**config.mk**
```make
export PLATFORM = asap7
export DESIGN_NAME = hazard_ctrl
export DESIGN_NICKNAME = d
export VERILOG_FILES = /design/src/rtl/hazard_ctrl_pkg.sv /design/src/rtl/hazard_ctrl_sat_counter.sv /design/src/rtl/hazard_ctrl.sv
export SDC_FILE = /design/constraint.sdc
export NUM_CORES = 1
export LEC_CHECK = 0
export CAP_MARGIN = 20
export CORE_MARGIN = 0.5
export CORE_UTILIZATION = 50
export CORNER = WC
export DETAILED_ROUTE_END_ITERATION = 6
export DONT_BUFFER_PORTS = 1
export GPL_ROUTABILITY_DRIVEN = 0
export PLACE_DENSITY = 0.72
export SETUP_SLACK_MARGIN = 2.0
export SLEW_MARGIN = 25
export SYNTH_ARGS = -nofsm -noshare
export SYNTH_HDL_FRONTEND = slang
export SYNTH_SLANG_ARGS = --single-unit
```
**constraint.sdc**
```tcl
# times in ps, capacitances in fF
create_clock -name clk -period 695 [get_ports clk]
set_input_delay 208.5 -clock clk [delete_from_list [all_inputs] [get_ports clk]]
set_output_delay 208.5 -clock clk [all_outputs]
set_load 1 [all_outputs]
```
**src/rtl/hazard_ctrl_pkg.sv**
```systemverilog
// Shared definitions for the pipeline hazard controller.
//   RegNumWidth : default register index width of the core
//   HzState     : controller state encoding (RUN / FLUSH / BUSY)
package hazard_ctrl_pkg;

  localparam int RegNumWidth = 5;

  typedef enum logic [1:0] {
    HZ_RUN   = 2'd0,
    HZ_FLUSH = 2'd1,
    HZ_BUSY  = 2'd2
  } HzState;

endpackage

```
**src/rtl/hazard_ctrl_sat_counter.sv**
```systemverilog
// Saturating up-counter used for the performance-debug counters.
//   clk   : core clock
//   clr   : synchronous clear, takes priority over inc
//   inc   : count one event this cycle
//   count : current value, sticks at all-ones
module sat_counter #(
  parameter int WIDTH = 16
) (
  input  logic             clk,
  input  logic             clr,
  input  logic             inc,
  output logic [WIDTH-1:0] count
);

  always_ff @(posedge clk) begin
    if (clr) begin
      count <= '0;
    end else if (inc && (count != '1)) begin
      count <= count + WIDTH'(1);
    end
  end

endmodule

```
**src/rtl/hazard_ctrl.sv**
```systemverilog
// Pipeline hazard controller for the five-stage core. Detects load-use
// hazards, EX redirects and multi-cycle EX occupancy and drives the
// PC/IF-ID enables, ID/EX bubble, EX hold and flush. Keeps saturating
// stall and redirect counters.
//   clk, rst                  : core clock, synchronous active-high reset
//   id_rs1/id_rs2, id_use_*   : sources of the instruction in ID
//   ex_rd, ex_mem_read        : destination / load flag of the instruction in EX
//   ex_redirect, ex_busy      : redirect resolved in EX, multi-cycle unit busy
//   pc_write, ifid_write      : front-end write enables
//   idex_bubble, ex_hold      : ID/EX NOP insert, EX freeze
//   flush                     : squash IF/ID and ID/EX
//   stall_cnt, flush_cnt      : load-use stall cycles, redirects taken
//
// state    | meaning
// ---------+----------------------------------------------------------
// HZ_RUN   | normal issue; redirect > busy > load-use > advance
// HZ_FLUSH | extra flush cycles after a redirect, fcnt cycles remain
// HZ_BUSY  | multi-cycle EX op in flight, pipeline frozen
module hazard_ctrl
  import hazard_ctrl_pkg::*;
#(
  parameter int REG_NUM_WIDTH = RegNumWidth,
  parameter int FLUSH_CYCLES  = 1,
  parameter int CNT_WIDTH     = 16
) (
  input  logic                     clk,
  input  logic                     rst,
  input  logic [REG_NUM_WIDTH-1:0] id_rs1,
  input  logic [REG_NUM_WIDTH-1:0] id_rs2,
  input  logic                     id_use_rs1,
  input  logic                     id_use_rs2,
  input  logic [REG_NUM_WIDTH-1:0] ex_rd,
  input  logic                     ex_mem_read,
  input  logic                     ex_redirect,
  input  logic                     ex_busy,
  output logic                     pc_write,
  output logic                     ifid_write,
  output logic                     idex_bubble,
  output logic                     ex_hold,
  output logic                     flush,
  output logic [CNT_WIDTH-1:0]     stall_cnt,
  output logic [CNT_WIDTH-1:0]     flush_cnt
);

  HzState         state, state_nxt;
  logic [3:0]     fcnt, fcnt_nxt;
  logic           load_use;
  logic           run_eval;
  logic           stall_inc;
  logic           flush_inc;
  logic [CNT_WIDTH-1:0] stall_raw;
  logic [CNT_WIDTH-1:0] flush_raw;

  assign load_use = ex_mem_read && (ex_rd != '0) &&
                    ((id_use_rs1 && (id_rs1 == ex_rd)) ||
                     (id_use_rs2 && (id_rs2 == ex_rd)));

  always_ff @(posedge clk) begin
    if (rst) begin
      state <= HZ_RUN;
      fcnt  <= '0;
    end else begin
      state <= state_nxt;
      fcnt  <= fcnt_nxt;
    end
  end

  always_comb begin
    state_nxt   = state;
    fcnt_nxt    = fcnt;
    pc_write    = 1'b0;
    ifid_write  = 1'b0;
    idex_bubble = 1'b0;
    ex_hold     = 1'b0;
    flush       = 1'b0;
    stall_inc   = 1'b0;
    flush_inc   = 1'b0;
    run_eval    = 1'b0;

    case (state)
      HZ_FLUSH: begin
        // Inputs here belong to squashed instructions and are ignored.
        flush      = 1'b1;
        pc_write   = 1'b1;
        ifid_write = 1'b1;
        if (fcnt <= 4'd1) begin
          state_nxt = HZ_RUN;
          fcnt_nxt  = '0;
        end else begin
          fcnt_nxt = fcnt - 4'd1;
        end
      end
      HZ_BUSY: begin
        if (ex_busy) begin
          ex_hold = 1'b1;
        end else begin
          // Release cycle behaves exactly like a RUN cycle.
          run_eval = 1'b1;
        end
      end
      default: run_eval = 1'b1;
    endcase

    if (run_eval) begin
      if (ex_redirect) begin
        flush      = 1'b1;
        pc_write   = 1'b1;
        ifid_write = 1'b1;
        flush_inc  = 1'b1;
        if (FLUSH_CYCLES > 1) begin
          state_nxt = HZ_FLUSH;
          fcnt_nxt  = 4'(FLUSH_CYCLES - 1);
        end else begin
          state_nxt = HZ_RUN;
        end
      end else if (ex_busy) begin
        ex_hold   = 1'b1;
        state_nxt = HZ_BUSY;
      end else if (load_use) begin
        idex_bubble = 1'b1;
        stall_inc   = 1'b1;
        state_nxt   = HZ_RUN;
      end else begin
        pc_write   = 1'b1;
        ifid_write = 1'b1;
        state_nxt  = HZ_RUN;
      end
    end

    // Reset squashes everything in flight and holds the front end.
    if (rst) begin
      pc_write    = 1'b0;
      ifid_write  = 1'b0;
      idex_bubble = 1'b1;
      ex_hold     = 1'b0;
      flush       = 1'b1;
      stall_inc   = 1'b0;
      flush_inc   = 1'b0;
      state_nxt   = HZ_RUN;
      fcnt_nxt    = '0;
    end
  end

  sat_counter #(.WIDTH(CNT_WIDTH)) u_stall_cnt (
    .clk   (clk),
    .clr   (rst),
    .inc   (stall_inc),
    .count (stall_raw)
  );

  sat_counter #(.WIDTH(CNT_WIDTH)) u_flush_cnt (
    .clk   (clk),
    .clr   (rst),
    .inc   (flush_inc),
    .count (flush_raw)
  );

  // Counters read zero during reset, not only after the clearing edge.
  assign stall_cnt = rst ? '0 : stall_raw;
  assign flush_cnt = rst ? '0 : flush_raw;

endmodule

```
==> results.py, run 1 <==
metrics = {
    "outcome": {
        "outcome": "completed",
    },
    "clock_network": {
        "path_clk_slew_ps": 56,
        "cts_root_buffer": "BUFx2",
        "post_cts_resized": 0,
        "postCtsSetupBuffers": 0,
        "ctsHoldBuffers": 0,
        "clkLatencyLatePin_ps": 79,
        "cts.path.max_buffers": 2,
        "clock_sinks": 33,
        "cts_tree": "built",
        "cts_htree_levels": 2,
        "numCtsBuffers": 5,
    },
    "yosys": {
        "netlist_area_um2": 29.1,
        "yosysWarnings": 1,
        "netlist.area_leader.share_pct": 33.1,
        "yosys.area.top_type": "DFFHQNx1",
        "synth.net_count": 254,
        "ys_types": 29,
        "synth_top_cells_by_area": "DFFHQNx1, NOR2x1, AND3x1",
        "ys_seq_area_share_pct": 33.1,
        "ys_ff_latch": 33,
        "avgSynthCellArea_um2": 0.125,
        "netlist_instances": 232,
    },
    "floorplanning": {
        "fp.dieH_um": 8.63,
        "num_io_pins": 59,
        "start_util_pct": 50.9,
        "rows": 28,
        "core_area_um2": 57.2,
        "die_w_um": 8.63,
        "die_area_um2": 74.4,
    },
    "route": {
        "m2_length_um": 200,
        "drtIter0Drc": 45,
        "dr.max_layer_used": "M5",
        "drt-wirelength-per-cell_um": 1.65,
        "vias": 1908,
        "wl_m3_um": 200,
        "vias_per_cell": 6.79,
        "dr.pass1.iters": 3,
        "routed-wl-m4_um": 44,
        "ant_nets": 0,
        "totalWireLength_um": 465,
        "drc_errors": 0,
    },
    "sta": {
        "setup_viol": 0,
        "report.final.slew_viol_count": 0,
        "period_share_pct": 91.3,
        "tightest_slew_ps": 124,
        "rsz0062_at_grt": "no",
        "fin_skew_ps": 9.04,
        "clock.fmax_ghz": 1.58,
        "setup_tns_ps": 0,
        "slew_headroom_pct": 61.1,
        "hold_violations": 0,
        "min_period_ps": 635,
        "fin_hold_ws_ps": 87.4,
    },
    "finish": {
        "fillers": 306,
        "post-route-util_pct": 53.1,
        "final_common_cell": "NOR2x1",
        "fin_area_um2": 30.3,
        "syn2layout_area_growth_pct": 4.31,
        "antenna_cells": 0,
        "drive_gt1_share_pct": 22.7,
        "nNetsFinal": 246,
        "mostFrequentLayoutCells": "NOR2x1, DFFHQNx1, AND3x1",
    },
    "global_routing": {
        "grt_pass1_vias": 1793,
        "globalRouteTotalUtil_pct": 7.76,
        "grt_remaining_overflow": 0,
        "grt_max_degree": 43,
        "grt_first_pass_wirelength_um": 756,
    },
    "hold_path": {
        "min_path_type": "flop to flop",
        "min-delay-start": "u_flush_cnt.count[15]",
    },
    "power": {
        "vdd_ir_drop_max_uv": 752,
        "clkPwrFrac_pct": 35.2,
        "p_seq_share_pct": 57.5,
        "combPwrFrac_pct": 7.4,
        "p_leak_nw": 359,
        "power-per-cell-area_nw_per_um2": 2570,
        "p_int_uw": 58.9,
        "swShare_pct": 23.9,
        "switchingPower_uw": 18.6,
        "finalPower_uw": 77.8,
    },
    "critical_path": {
        "r2r-start": "u_stall_cnt.count[4]",
        "worstSetupStartpointType": "input port",
        "worstSetupStartpoint": "id_rs1[3]",
        "required_ps": 487,
        "crit_arrival_ps": 426,
        "end_kind": "output port",
        "worstPathMaxFanout": 5,
        "path_class": "input port to output port",
        "reg2reg_slack_ps": 182,
    },
    "run": {
        "drv_cap": 0,
    },
    "placement": {
        "placed_area_um2": 29.6,
        "dp.final_hpwl_um": 350,
        "portBuffers": 0,
    },
}
[synth_stat cells]
| master | instances |
|---|---|
| OR3x1 | 15 |
| BUFx3 | 1 |
| NOR2x1 | 41 |
| NAND2x2 | 1 |
| OR4x2 | 1 |
| OR2x4 | 1 |
| AO21x1 | 15 |
| BUFx4f | 1 |
| OR5x1 | 5 |
| OR4x1 | 5 |
| OR2x2 | 3 |
| OA21x2 | 5 |
| INVx1 | 9 |
| BUFx2 | 14 |
| AOI21x1 | 3 |
| AO32x1 | 1 |
| NAND2x1 | 8 |
| DFFHQNx1 | 33 |
| OA211x2 | 5 |
| OAI21x1 | 15 |
| OR5x2 | 1 |
| AND2x2 | 7 |
| NAND3x1 | 2 |
| AND3x1 | 20 |
| NOR3x1 | 1 |
| XOR2x2 | 6 |
| AND4x1 | 2 |
| XNOR2x2 | 10 |
| BUFx6f | 1 |
[layer usage]
metal  GRT usage (%)  vias to the layer above
M7                 0                        -
M6                 0                        0
M5              3.08                        0
M4              4.10                       26
M3              13.4                      104
M2              17.7                     1002
M1                 -                      776
[state kept, by name, indices dropped and copies added, names as in the netlist]
signal             cells
u_flush_cnt.count     16
state                  1
u_stall_cnt.count     16
[cells by family (layout without fill, tap and decap cells)]
kind of cell / Yosys count / count (layout) / share of synthesized area, %
DFF: 33 / 33 / 33.1
buffers and inverters: 26 / 19 / 6.07
AOI/OAI and AO/OA: 44 / 44 / 15.9
xor gates and xnor gates: 16 / 16 / 8.82
and+or+nand+nor: 113 / 113 / 36.1
[worst max-delay path, cell delays in order]
cell and delay, ps:
XNOR2x2 46, AND2x2 28, AO32x1 56, NAND2x2 34, AND3x1 52
[layout make-up]
class | instances | area, um2 | share of cell area [%]
well taps | 56 | 1.63 | 5.38
flip-flops and latches | 33 | 9.62 | 31.7
inverters | 9 | 0.394 | 1.30
clock inverters | 2 | 0.146 | 0.481
repair buffers | 2 | 0.219 | 0.721
multi-input cells | 173 | 17.8 | 58.5
clock buffers | 6 | 0.569 | 1.87
[stage by stage]
stage	setup WS, ps	cells
after floorplan	5.72	232
after global placement	60.3	273
after detailed placement	60.5	273
after CTS	60.2	281
after global routing	54.6	281
final	60.3	281
[path summary, 6_finish.rpt]
path | endpoint | cells after the start
worst max-delay path | pc_write | 5
worst max register to register | u_stall_cnt.count[12] | 6
worst min register to register | u_flush_cnt.count[15] | 1
worst min-delay path | u_flush_cnt.count[15] | 1
[power groups by stage]
stage | Clock [mW] | Combinational, mW | Sequential [mW]
6_report | 0.0274 | 0.00573 | 0.0447
5_1_grt | 0.0290 | 0.00602 | 0.0448
4_1_cts | 0.0278 | 0.00580 | 0.0447
3_5_place_dp | 0 | 0.00580 | 0.0467
3_3_place_gp | 0 | 0.00573 | 0.0467
2_1_floorplan | 0 | 0.00712 | 0.0466
Note: power is estimated with default switching activity, not from simulation.
==> run 2: changes to the inputs <==
Settings changed: CORE_UTILIZATION 50 to 63, CTS_CLUSTER_SIZE set to 30, PLACE_DENSITY 0.72 to 0.85.
==> run 2 against run 1 <==
Effect of this change: power shrank 0.23%; clock-buffer cell count is the same; first-iteration DRC count shrank 22%; critical endpoint unchanged; highest routed layer unchanged.
==> results.py, run 2 (synthesis gave the netlist of run 1 again) <==
metrics = {
    "outcome": {
        "outcome": "completed",
    },
    "critical_path": {
        "critPathMaxStageDelay_ps": 55,
        "reg2reg_slack_ps": 183,
        "worstSetupStartpointType": "input port",
        "setup.worst_path.end": "pc_write",
        "r2r-start": "u_stall_cnt.count[0]",
        "slowest_stage": "AO32x1",
        "worstSetupStartpoint": "id_rs1[3]",
        "r2r_cells": 6,
        "required_ps": 487,
        "path_class": "input port to output port",
        "r2r-end": "u_stall_cnt.count[7]",
        "crit_arrival_ps": 427,
        "cp_cell_sequence": "XNOR2x2 -> AND2x2 -> AO32x1 -> NAND2x2 -> AND3x1",
        "end_kind": "output port",
        "worstPathMaxFanout": 5,
    },
    "route": {
        "vias_per_cell": 7.09,
        "drt-wirelength-per-cell_um": 1.62,
        "vias": 1949,
        "routed-wl-m4_um": 42,
        "dr.pass1.iters": 3,
        "totalWireLength_um": 445,
        "m2_length_um": 170,
        "drc_errors": 0,
        "wl_m3_um": 208,
        "ant_nets": 0,
        "drtIter0Drc": 35,
        "dr.max_layer_used": "M5",
    },
    "floorplanning": {
        "core_area_um2": 45.6,
        "num_io_pins": 59,
        "die_area_um2": 60.7,
        "start_util_pct": 63.8,
        "die_w_um": 7.79,
        "fp.dieH_um": 7.79,
        "rows": 25,
    },
    "placement": {
        "portBuffers": 0,
        "dp.final_hpwl_um": 338,
        "placed_area_um2": 29.5,
    },
    "power": {
        "vdd_ir_drop_max_uv": 723,
        "finalPower_uw": 77.7,
        "p_leak_nw": 359,
        "power-per-cell-area_nw_per_um2": 2570,
    },
    "sta": {
        "tightest_slew_ps": 129,
        "fin_skew_ps": 8.22,
        "min_period_ps": 635,
        "clock.fmax_ghz": 1.57,
        "setup_tns_ps": 0,
        "slew_headroom_pct": 59.6,
        "rsz0062_at_grt": "no",
        "hold_violations": 0,
        "period_share_pct": 91.4,
        "report.final.slew_viol_count": 0,
        "setup_viol": 0,
    },
    "global_routing": {
        "grt_first_pass_wirelength_um": 725,
        "grt_max_degree": 43,
        "globalRouteTotalUtil_pct": 9.53,
        "grt_remaining_overflow": 0,
        "grt_pass1_vias": 1841,
    },
    "finish": {
        "seq_area_um2": 9.62,
        "final_common_cell": "NOR2x1",
        "multi_input_area_um2": 17.8,
        "reg_top3": "u_flush_cnt.count x16, u_stall_cnt.count x16, state x1",
        "fin_area_um2": 30.2,
        "fillers": 257,
        "antenna_cells": 0,
        "nNetsFinal": 246,
        "drive_gt1_share_pct": 22.7,
        "syn2layout_area_growth_pct": 3.71,
        "mostFrequentLayoutCells": "NOR2x1, DFFHQNx1, AND3x1",
    },
    "clock_network": {
        "cts_tree": "built",
        "cts_htree_levels": 2,
        "clock_sinks": 33,
        "clkLatencyLatePin_ps": 78,
        "post_cts_resized": 0,
        "ctsHoldBuffers": 0,
        "path_clk_slew_ps": 53,
        "numCtsBuffers": 5,
        "postCtsSetupBuffers": 0,
        "cts_root_buffer": "BUFx2",
        "cts.path.max_buffers": 2,
    },
    "run": {
        "drv_cap": 0,
    },
    "hold_path": {
        "hold_depth": 1,
        "min_path_type": "flop to flop",
    },
}
-- run 2: cell counts in the layout (fill, tap and decap cells not counted) --
No cell type changed its count.
-- run 2: worst max-delay path: cells and delay by family --
family | cells | cell delay (ps)
AND/OR/NAND/NOR | 3 | 116
AO/OA/AOI/OAI | 1 | 55
XOR/XNOR | 1 | 46
-- run 2: cell type report --
type                            instances  area share [%]
Multi-Input combinational cell        173            58.9
Sequential cell                        33            31.9
Clock inverter                          2           0.483
Clock buffer                            6            1.88
Tap cell                               50            4.83
Timing Repair Buffer                    2           0.725
Inverter                                9            1.30
-- run 2: how the worst min path moves through the flow --
stage | slack (ps) | from | end
global placement | 86 | u_flush_cnt.count[15] | u_flush_cnt.count[15]
CTS | 86 | u_flush_cnt.count[15] | u_flush_cnt.count[15]
detailed placement | 87 | u_flush_cnt.count[15] | u_flush_cnt.count[15]
floorplan | 83 | u_flush_cnt.count[15] | u_flush_cnt.count[15]
finish | 85 | u_flush_cnt.count[15] | u_flush_cnt.count[15]
global route | 90 | u_flush_cnt.count[15] | u_flush_cnt.count[15]
-- run 2: per-stage QoR --
stage                     hold WS [ps]  setup slack [ps]  instances  utilization (%)
after floorplan                   83.4              5.72        232                -
after global placement            85.6              60.3        267             64.6
after detailed placement          86.6              60.1        267             64.6
after CTS                         85.7              59.5        275             66.2
after global routing              90.0              53.6        275             66.2
final                             85.3              60.0        275             66.2
-- run 2: power breakdown --
group / switching [mW] / internal, mW / total [mW]
clock: 0.0157 / 0.0115 / 0.0272
sequential: 0.000414 / 0.0442 / 0.0447
combinational: 0.00233 / 0.00318 / 0.00577
-- run 2: routing by layer --
layer,global-route usage [%],up-vias
M1,-,776
M2,21.1,1017
M3,17.6,115
M4,3.54,41
M5,4.68,0
M6,0,0
M7,0,-
==> run 3: changes to the inputs <==
Settings changed: SYNTH_HIERARCHICAL set to 1, SYNTH_MINIMUM_KEEP_SIZE set to 0.
==> run 3 against run 2 <==
Effect of this change: global-route usage up 0.14 points; sequential power about the same; worst setup slack better by 57 ps; critical path depth down 1; register-to-register slack better by 52 ps; routed wire length up 12%; largest power group unchanged; highest routed layer unchanged.
==> results.py, run 3 <==
metrics = {
    "outcome": {
        "outcome": "completed",
    },
    "sta": {
        "setup_viol": 0,
        "clock.fmax_ghz": 1.73,
        "slew_headroom_pct": 61.0,
        "setup_tns_ps": 0,
        "tightest_slew_ps": 125,
        "hold_violations": 0,
        "rsz0062_at_grt": "no",
        "timing.final.ws_setup_ps": 117,
        "min_period_ps": 578,
        "report.final.slew_viol_count": 0,
        "period_share_pct": 83.1,
        "fin_skew_ps": 8.59,
    },
    "clock_network": {
        "cts_htree_levels": 2,
        "cts_tree": "built",
        "clkLatencyLatePin_ps": 77,
        "ctsHoldBuffers": 0,
        "postCtsSetupBuffers": 0,
        "clock_sinks": 33,
        "post_cts_resized": 0,
        "cts_root_buffer": "BUFx2",
        "path_clk_slew_ps": 52,
        "numCtsBuffers": 5,
        "cts.path.max_buffers": 2,
    },
    "floorplanning": {
        "die_area_um2": 68.2,
        "rows": 26,
        "core_area_um2": 50.4,
        "start_util_pct": 65.9,
        "fp.dieH_um": 8.26,
        "die_w_um": 8.26,
        "num_io_pins": 59,
    },
    "critical_path": {
        "reg2reg_slack_ps": 235,
        "r2r-start": "state[1]",
        "worstPathMaxFanout": 3,
        "crit_arrival_ps": 369,
        "worstSetupStartpointType": "input port",
        "required_ps": 487,
        "end_kind": "output port",
        "path_class": "input port to output port",
        "r2r-end": "u_flush_cnt/count[14]",
        "r2r_cells": 7,
    },
    "yosys": {
        "yosysMostFrequentCell": "AND2x2",
        "yosys.area.top_type": "DFFHQNx1",
        "netlist_area_um2": 33.2,
        "synth_common_cells": "AND2x2, DFFHQNx1, INVx1",
        "yosysWarnings": 34,
        "synth.net_count": 280,
        "ys_seq_area_share_pct": 29.0,
        "synthFlopType": "DFFHQNx1",
        "netlist_instances": 258,
        "ys_ff_latch": 33,
        "synth_top_cells_by_area": "DFFHQNx1, XNOR2x1, AND2x2",
        "synthArstFlopShare_pct": 0,
        "avgSynthCellArea_um2": 0.129,
        "netlist.area_leader.share_pct": 29.0,
        "ys_types": 28,
    },
    "route": {
        "vias": 1974,
        "drtIter0Drc": 18,
        "dr.pass1.iters": 3,
        "wl_m3_um": 239,
        "routed-wl-m4_um": 51,
        "drt-wirelength-per-cell_um": 1.62,
        "m2_length_um": 189,
        "drc_errors": 0,
        "totalWireLength_um": 499,
        "ant_nets": 0,
        "vias_per_cell": 6.41,
    },
    "finish": {
        "drive_gt1_share_pct": 41.8,
        "reg_top3": "u_flush_cnt/count x16, u_stall_cnt/count x16, state x1",
        "final_common_cell": "AND2x2",
        "syn2layout_area_growth_pct": 4.61,
        "seq_area_um2": 9.62,
        "mostFrequentLayoutCells": "AND2x2, DFFHQNx1, INVx1, NOR2x1, XNOR2x1",
        "multi_input_area_um2": 20.9,
        "antenna_cells": 0,
        "nNetsFinal": 277,
        "fin_area_um2": 34.7,
        "fillers": 270,
        "instances_no_fill": 308,
    },
    "global_routing": {
        "grt_first_pass_wirelength_um": 830,
        "grt_remaining_overflow": 0,
        "grt_pass1_vias": 1954,
        "globalRouteTotalUtil_pct": 9.67,
        "grt_max_degree": 37,
    },
    "power": {
        "p_leak_nw": 440,
        "power-per-cell-area_nw_per_um2": 2340,
        "finalPower_uw": 81.1,
        "vdd_ir_drop_max_uv": 696,
    },
    "hold_path": {
        "min-delay-start": "u_stall_cnt/count[15]",
        "hold_end": "u_stall_cnt/count[15]",
        "hold_depth": 3,
        "min_path_type": "flop to flop",
    },
    "placement": {
        "placed_area_um2": 33.9,
        "dp.final_hpwl_um": 382,
        "portBuffers": 0,
        "dp_cells": 300,
        "pre_cts_slack_ps": 63.0,
    },
    "run": {
        "drv_cap": 0,
    },
}
## run 3: final cells by class
| cell class | instances | area share [%] |
|---|---|---|
| clock buffer | 8 | 2.43 |
| sequential | 33 | 27.7 |
| inverter | 36 | 4.70 |
| timing repair buffer | 2 | 0.629 |
| multi-input combinational | 177 | 60.2 |
| tap | 52 | 4.36 |
## run 3: kinds of logic after synthesis
| kind of cell | synth area share [%] |
|---|---|
| DFF | 29.0 |
| xor gates and xnor gates | 18.2 |
| AOI/OAI and AO/OA | 3.91 |
| and+or+nand+nor | 40.8 |
| buffers and inverters | 8.08 |
## run 3: layer usage
layer / vias up / GRT usage (%) / part of all wire, %
M1: 800 / - / -
M2: 1033 / 20.3 / 38
M3: 114 / 19.0 / 48
M4: 27 / 4.62 / 10
M5: 0 / 3.35 / 3.8
M6: 0 / 0 / 0
M7: - / 0 / 0
## run 3: how the worst max path moves through the flow
stage / to / cells after the start / from
4_1_cts: pc_write / 4 / ex_rd[0]
3_5_place_dp: u_stall_cnt/count[9] / 9 / ex_rd[0]
5_1_grt: ifid_write / 4 / ex_rd[0]
3_3_place_gp: u_stall_cnt/count[9] / 9 / ex_rd[0]
2_1_floorplan: u_stall_cnt/count[14] / 9 / ex_rd[0]
6_report: pc_write / 4 / ex_rd[0]
## run 3: critical path: stages
cell	delay (ps)
XNOR2x2	39
AND4x1	44
AO22x2	38
AOI211x1	39
## run 3: through the flow
step	utilization [%]	hold slack, ps
2_1_floorplan	-	95.2
3_3_place_gp	67.2	99.4
3_5_place_dp	67.2	101
4_1_cts	68.9	101
5_1_grt	68.9	105
6_report	68.9	101
## run 3: report_power, final
group / switching, mW / internal (mW) / total (mW)
Combinational: 0.00225 / 0.00301 / 0.00560
Clock: 0.0149 / 0.0162 / 0.0311
Sequential: 0.000189 / 0.0442 / 0.0444
